[src/rtl/par_serial_rx.sv]
// Serial receiver for parity-protected words. Each frame is a start bit,
// DATA_W data bits sent LSB first, one parity bit and a stop bit. The word
// is delivered together with a parity error flag and a framing error flag.
//
// state  | meaning
// IDLE   | waiting for a falling edge on the synchronised line
// START  | timing to mid start bit to confirm it (reject glitches)
// DATA   | sampling data bits at mid-bit, LSB first
// PARITY | sampling the parity bit
// STOP   | sampling the stop bit, then delivering the word
module par_serial_rx #(
    parameter int DATA_W       = 7,
    parameter int CLKS_PER_BIT = 16
) (
    input  logic              clk,
    input  logic              rst_n,
    input  logic              rx_i,
    input  logic              cbit,
    output logic [DATA_W-1:0] data_o,
    output logic              valid_o,
    output logic              par_err_o,
    output logic              frame_err_o,
    output logic              busy_o
);

    localparam int CNT_W = (CLKS_PER_BIT > 2) ? $clog2(CLKS_PER_BIT) : 1;
    localparam int IDX_W = (DATA_W > 1) ? $clog2(DATA_W) : 1;
    localparam logic [CNT_W-1:0] HALF_LAST = CNT_W'(CLKS_PER_BIT / 2 - 1);
    localparam logic [CNT_W-1:0] BIT_LAST  = CNT_W'(CLKS_PER_BIT - 1);
    localparam logic [IDX_W-1:0] IDX_LAST  = IDX_W'(DATA_W - 1);

    typedef enum logic [2:0] {
        IDLE,
        START,
        DATA,
        PARITY,
        STOP
    } state_t;

    state_t             state_q, state_d;
    logic [CNT_W-1:0]   cnt_q, cnt_d;
    logic [IDX_W-1:0]   idx_q, idx_d;
    logic [DATA_W-1:0]  shift_q, shift_d;
    logic               par_q, par_d;
    logic               cbit_q, cbit_d;
    logic               load;
    logic               rx_meta, rx_s, rx_prev;

    // Two-flop synchroniser plus previous sample for falling-edge detection;
    // all reset to the idle-high line level so reset never looks like a start.
    always_ff @(posedge clk or negedge rst_n) begin
        if (!rst_n) begin
            rx_meta <= 1'b1;
            rx_s    <= 1'b1;
            rx_prev <= 1'b1;
        end else begin
            rx_meta <= rx_i;
            rx_s    <= rx_meta;
            rx_prev <= rx_s;
        end
    end

    // Next-state, bit timing and sampling decisions.
    always_comb begin
        state_d = state_q;
        cnt_d   = cnt_q + CNT_W'(1);
        idx_d   = idx_q;
        shift_d = shift_q;
        par_d   = par_q;
        cbit_d  = cbit_q;
        load    = 1'b0;
        case (state_q)
            IDLE: begin
                cnt_d = '0;
                if (!rx_s && rx_prev) begin
                    state_d = START;
                end
            end
            START: begin
                if (cnt_q == HALF_LAST) begin
                    cnt_d = '0;
                    if (!rx_s) begin
                        cbit_d  = cbit;
                        idx_d   = '0;
                        state_d = DATA;
                    end else begin
                        state_d = IDLE;
                    end
                end
            end
            DATA: begin
                if (cnt_q == BIT_LAST) begin
                    cnt_d          = '0;
                    shift_d[idx_q] = rx_s;
                    if (idx_q == IDX_LAST) begin
                        state_d = PARITY;
                    end else begin
                        idx_d = idx_q + IDX_W'(1);
                    end
                end
            end
            PARITY: begin
                if (cnt_q == BIT_LAST) begin
                    cnt_d   = '0;
                    par_d   = rx_s;
                    state_d = STOP;
                end
            end
            STOP: begin
                if (cnt_q == BIT_LAST) begin
                    cnt_d   = '0;
                    load    = 1'b1;
                    state_d = IDLE;
                end
            end
            default: begin
                cnt_d   = '0;
                state_d = IDLE;
            end
        endcase
    end

    // State and frame-assembly registers.
    always_ff @(posedge clk or negedge rst_n) begin
        if (!rst_n) begin
            state_q <= IDLE;
            cnt_q   <= '0;
            idx_q   <= '0;
            shift_q <= '0;
            par_q   <= 1'b0;
            cbit_q  <= 1'b0;
        end else begin
            state_q <= state_d;
            cnt_q   <= cnt_d;
            idx_q   <= idx_d;
            shift_q <= shift_d;
            par_q   <= par_d;
            cbit_q  <= cbit_d;
        end
    end

    // Delivered word and flags; held until the next frame completes. The
    // stop bit sampled here is the live synchronised line at mid-stop.
    always_ff @(posedge clk or negedge rst_n) begin
        if (!rst_n) begin
            data_o      <= '0;
            valid_o     <= 1'b0;
            par_err_o   <= 1'b0;
            frame_err_o <= 1'b0;
        end else begin
            valid_o <= load;
            if (load) begin
                data_o      <= shift_q;
                par_err_o   <= par_q ^ (^shift_q) ^ cbit_q;
                frame_err_o <= ~rx_s;
            end
        end
    end

    assign busy_o = (state_q != IDLE);

endmodule

[config.mk]
export PLATFORM = ihp-sg13g2
export DESIGN_NAME = par_serial_rx
export DESIGN_NICKNAME = d
export VERILOG_FILES = /design/src/rtl/par_serial_rx.sv
export SDC_FILE = /design/constraint.sdc
export NUM_CORES = 1
export LEC_CHECK = 0
export BUFFER_PORTS_ARGS = -buffer_cell sg13g2_buf_2
export CAP_MARGIN = 20
export CORE_MARGIN = 22
export CORE_UTILIZATION = 50
export CTS_BUF_LIST = sg13g2_buf_4 sg13g2_buf_8
export DETAILED_ROUTE_END_ITERATION = 10
export PLACE_DENSITY_LB_ADDON = 0.05
export SYNTH_ARGS = -nofsm -noshare
export SYNTH_HDL_FRONTEND = slang
export SYNTH_SLANG_ARGS = --single-unit
[constraint.sdc]
create_clock -name clk -period 2.6 [get_ports clk]
set_input_delay 0.78 -clock clk [delete_from_list [all_inputs] [get_ports clk]]
set_output_delay 0.78 -clock clk [all_outputs]
set_load 0.05 [all_outputs]
== After elaboration in Yosys (flattened, before gate mapping) ==
Cells that the tools add are included.

* Equal/unequal tests: 15
* Bitwise operators: 3
* Shifts and indexed selects: 0
* Mux-type cells: 21
* Reductions and logical operators: 13
* Divide/modulo/power cells: 0
* Multipliers: 0
* Add/subtract/negate cells: 2
* Order comparisons: 2

{| class="wikitable"
|+ Operators by type and width
! cell !! count
|-
| 2-to-1 mux 3 bit || 10
|-
| != test 2 bit, second input constant || 8
|-
| case mux 3 bit (5 select lines) || 1
|-
| 2-to-1 mux 4 bit || 2
|-
| case mux 4 bit (2 select lines) || 1
|-
| bitwise mux 7 bit || 1
|-
| parity 7 bit || 1
|-
| == test 3 x 2 -> 1 bit, second input constant || 2
|-
| == test 3 bit, second input constant || 2
|-
| case mux 3 bit (2 select lines) || 1
|-
| AND reduction 6 bit || 1
|-
| AND reduction 5 bit || 1
|-
| adder 4 x 1 -> 4 bit, second input constant || 1
|-
| == test 4 x 3 -> 1 bit, second input constant || 1
|-
| == test 4 bit, second input constant || 1
|-
| < comparator 3 x 4 -> 1 bit, second input constant || 1
|-
| AND reduction 2 bit || 2
|-
| adder 3 x 1 -> 3 bit, second input constant || 1
|-
| demux 1 bit (select 3 bit) || 1
|-
| == test 3 x 1 -> 1 bit, second input constant || 1
|-
| >= comparator 3 x 1 -> 1 bit, second input constant || 1
|-
| logical NOT 3 bit || 1
|-
| 2-to-1 mux 1 bit || 3
|-
| AND reduction 3 bit || 1
|-
| 8 further kinds || 10
|}

* Bits in latches: 0
* ROM bits: 0
* Memories: 0
* RAM bits: 0
* Register bits: 32
* Word-level logic and storage cells: 69
* Input port bits: 4

== Logic depth before layout (Yosys ltp) ==
* Word-level depth: 5
* Depth in mapped cells: 7
* Mapped depth without buffers: 5

== Worst setup path after synthesis ==
OpenSTA, ideal clock, no wires.

* Path kind: reg-to-output
* Start point: register state_q[2]
* End point: output port busy_o
* Path slack: 1.187 ns
* Data arrival time: 0.633 ns
* Stages on the path, launching flop included: 4
* Cell sequence: dfrbpq_1 > buf_4 > nor2_1 > nand2_1

* Longest elaborated chain between the ends: 1

{| class="wikitable"
|+ RTL lines
! element !! RTL line !! RTL
|-
| start, declared || 40 || <nowiki>state_t state_q, state_d;</nowiki>
|-
| start signal, assigned || 133 || <nowiki>state_q <= state_d;</nowiki>
|-
| nonzero test 3 bit || 160 || <nowiki>assign busy_o = (state_q != IDLE);</nowiki>
|-
| end, declared || 23 || <nowiki>output logic busy_o</nowiki>
|}

No other way between the ends.

== Worst setup path after layout ==
* Start point: register state_q[1]
* End point: output port busy_o

Same word-level chain as after synthesis.

==> reports/results.ini <==
[placement]
dpl_worst_slack_ps = 1100
io_buffer_count = 14
gp_routability_congestion = 0.490
detailedPlacementHpwl_mm = 3.02

[clock_network]
clk_transition_reported_paths_ps = 40
post_cts_hold_buffer_count = 0
clock_tree.buffer_depth = 2
clock_sink_count = 32
cts_htree_levels = 3
tritoncts = built
worstSkewPairLatency_ps = 220
cts-resized-gates = 0
cts_setup_buffers = 0
numCtsBuffers = 9
cts_root_buffer = sg13g2_buf_4

[route]
dr.first_iter.drc_count = 46
final_antenna_net_count = 0
drt-vias-per-instance = 6.18
dr_total_vias = 1008
wl_per_cell_um = 24.2
drtPass1Iterations = 4
finalWirelength_mm = 3.95
drc = 0

[die]
num_tap_cells = 0
die_h_um = 117
die_area_um2 = 13800
floorplan.initialDensity_pct = 51.3
io_pins = 15
die_width_um = 117
core_area_um2 = 5240
row_count = 19

[worst_setup_path]
timing.critical_path.fanout_max = 7
worst-setup-path-type = flop to output port
worst_path_max_delay_cell = sg13g2_dfrbpq_1
critPathArrivalTime_ps = 840
timing.critical_path.max_delay_family = simple AND/OR/NAND/NOR gates
end_kind = output port
reg2reg_setup_slack_ps = 1120
critical_path.n_buffers_inverters = 1
cp_slowest_stage_delay_ps = 230
critPathRequiredTime_ps = 1820
critical_path_start_type = flop
cp_cell_sequence = nor2_1 > nand2_1 > buf_2
worstSetupPathDepth = 3
worst-r2r-cell-count = 5

[synthesis]
synth.yosys.seq_area_share_pct = 58.3
synthesis.area_per_instance_um2 = 19.8
synth_top_cell_area_share_pct = 58.3
ys_ff_latch = 32
yosysWarningCount = 1
synth_area_um2 = 2690
synth.lib_cells_used.distinct = 24
synth_top_cells_by_count = sg13g2_dfrbpq_1 (32), sg13g2_nand2_1 (16), sg13g2_mux2_1 (15)
synth_cells = 136
post_synth_main_area_contributors = sg13g2_dfrbpq_1 (58%), sg13g2_mux2_1 (10%), sg13g2_xnor2_1 (5.4%)
yosysTopAreaCell = sg13g2_dfrbpq_1
synthMostInstantiatedCell = sg13g2_dfrbpq_1
yosys_most_used_dff = sg13g2_dfrbpq_1
syn_nets = 140

[timing]
final.period_utilization_pct = 62.4
fin_ws_ps = 977
worst_clock_skew_ps = 4.26
fmax_mhz = 616
worst_slew_pin_slew_ps = 317
fanout_violations = 0
final-hold-violation-count = 0
report.final.slew_viol_count = 0
setup_violations = 0
fin_crit_ps = 1620
finalSetupTns_ps = 0
relative_slew_slack_pct = 87.3
rsz0062_at_grt = no

[pwr]
netSwitchingFraction_pct = 20.5
power_frac_clock_pct = 19.9
seqPwrFrac_pct = 65.3
pwr_density_cell_nw_per_um2 = 401
share_comb_of_total_power_pct = 14.8
power.switching_uw = 242
power.internal_uw = 941
peakVddDrop_v = 0.00246
cellLeakagePower_uw = 0.158

[outcome]
status = complete, no violations

[grt]
grt_use_total_pct = 4.47
grt_overflow = 0
initial_antenna_violation_count = 0
grt_max_degree = 9
via_count_of_the_first_global_routing_pass = 1065
grt_pass1_wl_mm = 6.62

[run]
timing.max_cap.violations = 0

[layout]
fin_nets = 169
antenna-diode-count = 0
regArea_um2 = 1570
drive_gt1_share_pct = 14.7
final_core_utilization_pct = 56.4
fillers = 283
multi_input_comb_area_um2 = 1030
area_growth_syn_to_layout_pct = 9.85

[worst_hold_path]
min-delay-path-class = flop to flop
hold-path-cell-count = 0

==> worst reg2reg max path, stage by stage (launching register included) <==
cell and delay (ps):
sg13g2_dfrbpq_1 220, sg13g2_nand3_1 290, sg13g2_nor2_2 180, sg13g2_nand3_1 280, sg13g2_buf_1 230, sg13g2_mux2_1 170
==> cell families (layout without fill, tap and decap cells) <==
family	Yosys count	count (layout)	share of synthesized area [%]
buffers and inverters	11	38	3.31
muxes	15	15	10.1
AOI/OAI and AO/OA	14	14	5.20
xor gates and xnor gates	12	12	6.48
DFF	32	32	58.3
and+or+nand+nor	52	52	16.6
==> metal layers <==
layer	vias up	share of wire [%]	wire, um	global-route usage (%)
Metal4	0	0.68	27	0
Metal3	5	47	1870	7.42
Metal5	-	0	0	0
Metal2	465	52	2050	10.9
Metal1	538	-	-	-
==> flip-flops by register name, indices dropped and copies added, names as in the netlist <==
signal       cells
rx_prev          1
shift_q          7
valid_o          1
rx_s             1
frame_err_o      1
par_q            1
idx_q            3
cbit_q           1
par_err_o        1
data_o           7
cnt_q            4
state_q          3
rx_meta          1
==> power groups by stage <==
stage | logic [uW] | clock network [uW] | registers (uW)
after floorplan | 142 | 0 | 768
after global placement | 170 | 0 | 776
after detailed placement | 175 | 0 | 777
after CTS | 175 | 244 | 772
after global routing | 197 | 263 | 777
final | 175 | 236 | 772
==> cells in the final DEF (no fill, tap or decap) <==
cell / count
sg13g2_nor4_1: 1
sg13g2_nand2_1: 16
sg13g2_and2_1: 5
sg13g2_or2_1: 1
sg13g2_o21ai_1: 7
sg13g2_dfrbpq_1: 32
sg13g2_nand3b_1: 1
sg13g2_buf_1: 8
sg13g2_a21oi_1: 4
sg13g2_a221oi_1: 1
sg13g2_nor3_1: 2
sg13g2_nor2_2: 1
sg13g2_buf_2: 14
sg13g2_xnor2_1: 10
sg13g2_xor2_1: 2
sg13g2_inv_1: 7
sg13g2_nand3_1: 7
sg13g2_a21o_1: 2
sg13g2_nor2_1: 8
sg13g2_buf_4: 9
sg13g2_nand4_1: 4
sg13g2_nor2b_1: 4
sg13g2_mux2_1: 15
sg13g2_nand2b_1: 1
sg13g2_and3_1: 1
==> stage by stage <==
stage                     power [uW]  instance area [um2]  std cells  hold slack, ps
after floorplan                  910                 2690        136             184
after global placement           947                 2820        154             187
after detailed placement         953                 2820        154             189
after CTS                       1190                 2950        163             204
after global routing            1240                 2950        163             204
final                           1180                 2950        163             202
==> worst paths after layout <==
check                                             from                    end
min in group asynchronous                        rst_n  data_o[0]$_DFFE_PN0P_
worst min-delay path                 rx_meta$_DFF_PN1_         rx_s$_DFF_PN1_
worst min register to register       rx_meta$_DFF_PN1_         rx_s$_DFF_PN1_
worst max-delay path            state_q[1]$_DFFE_PN0P_                 busy_o
worst max register to register      cnt_q[0]$_DFF_PN0_  data_o[1]$_DFFE_PN0P_
max in group asynchronous                        rst_n  data_o[6]$_DFFE_PN0P_
==> area by class of cell <==
cell class	count	share of cell area [%]
Timing Repair Buffer	22	6.27
Inverter	7	1.29
Sequential cell	32	53.1
Multi-Input combinational cell	93	35.0
Clock buffer	9	4.42
Note: power is estimated with default switching activity, not from simulation.
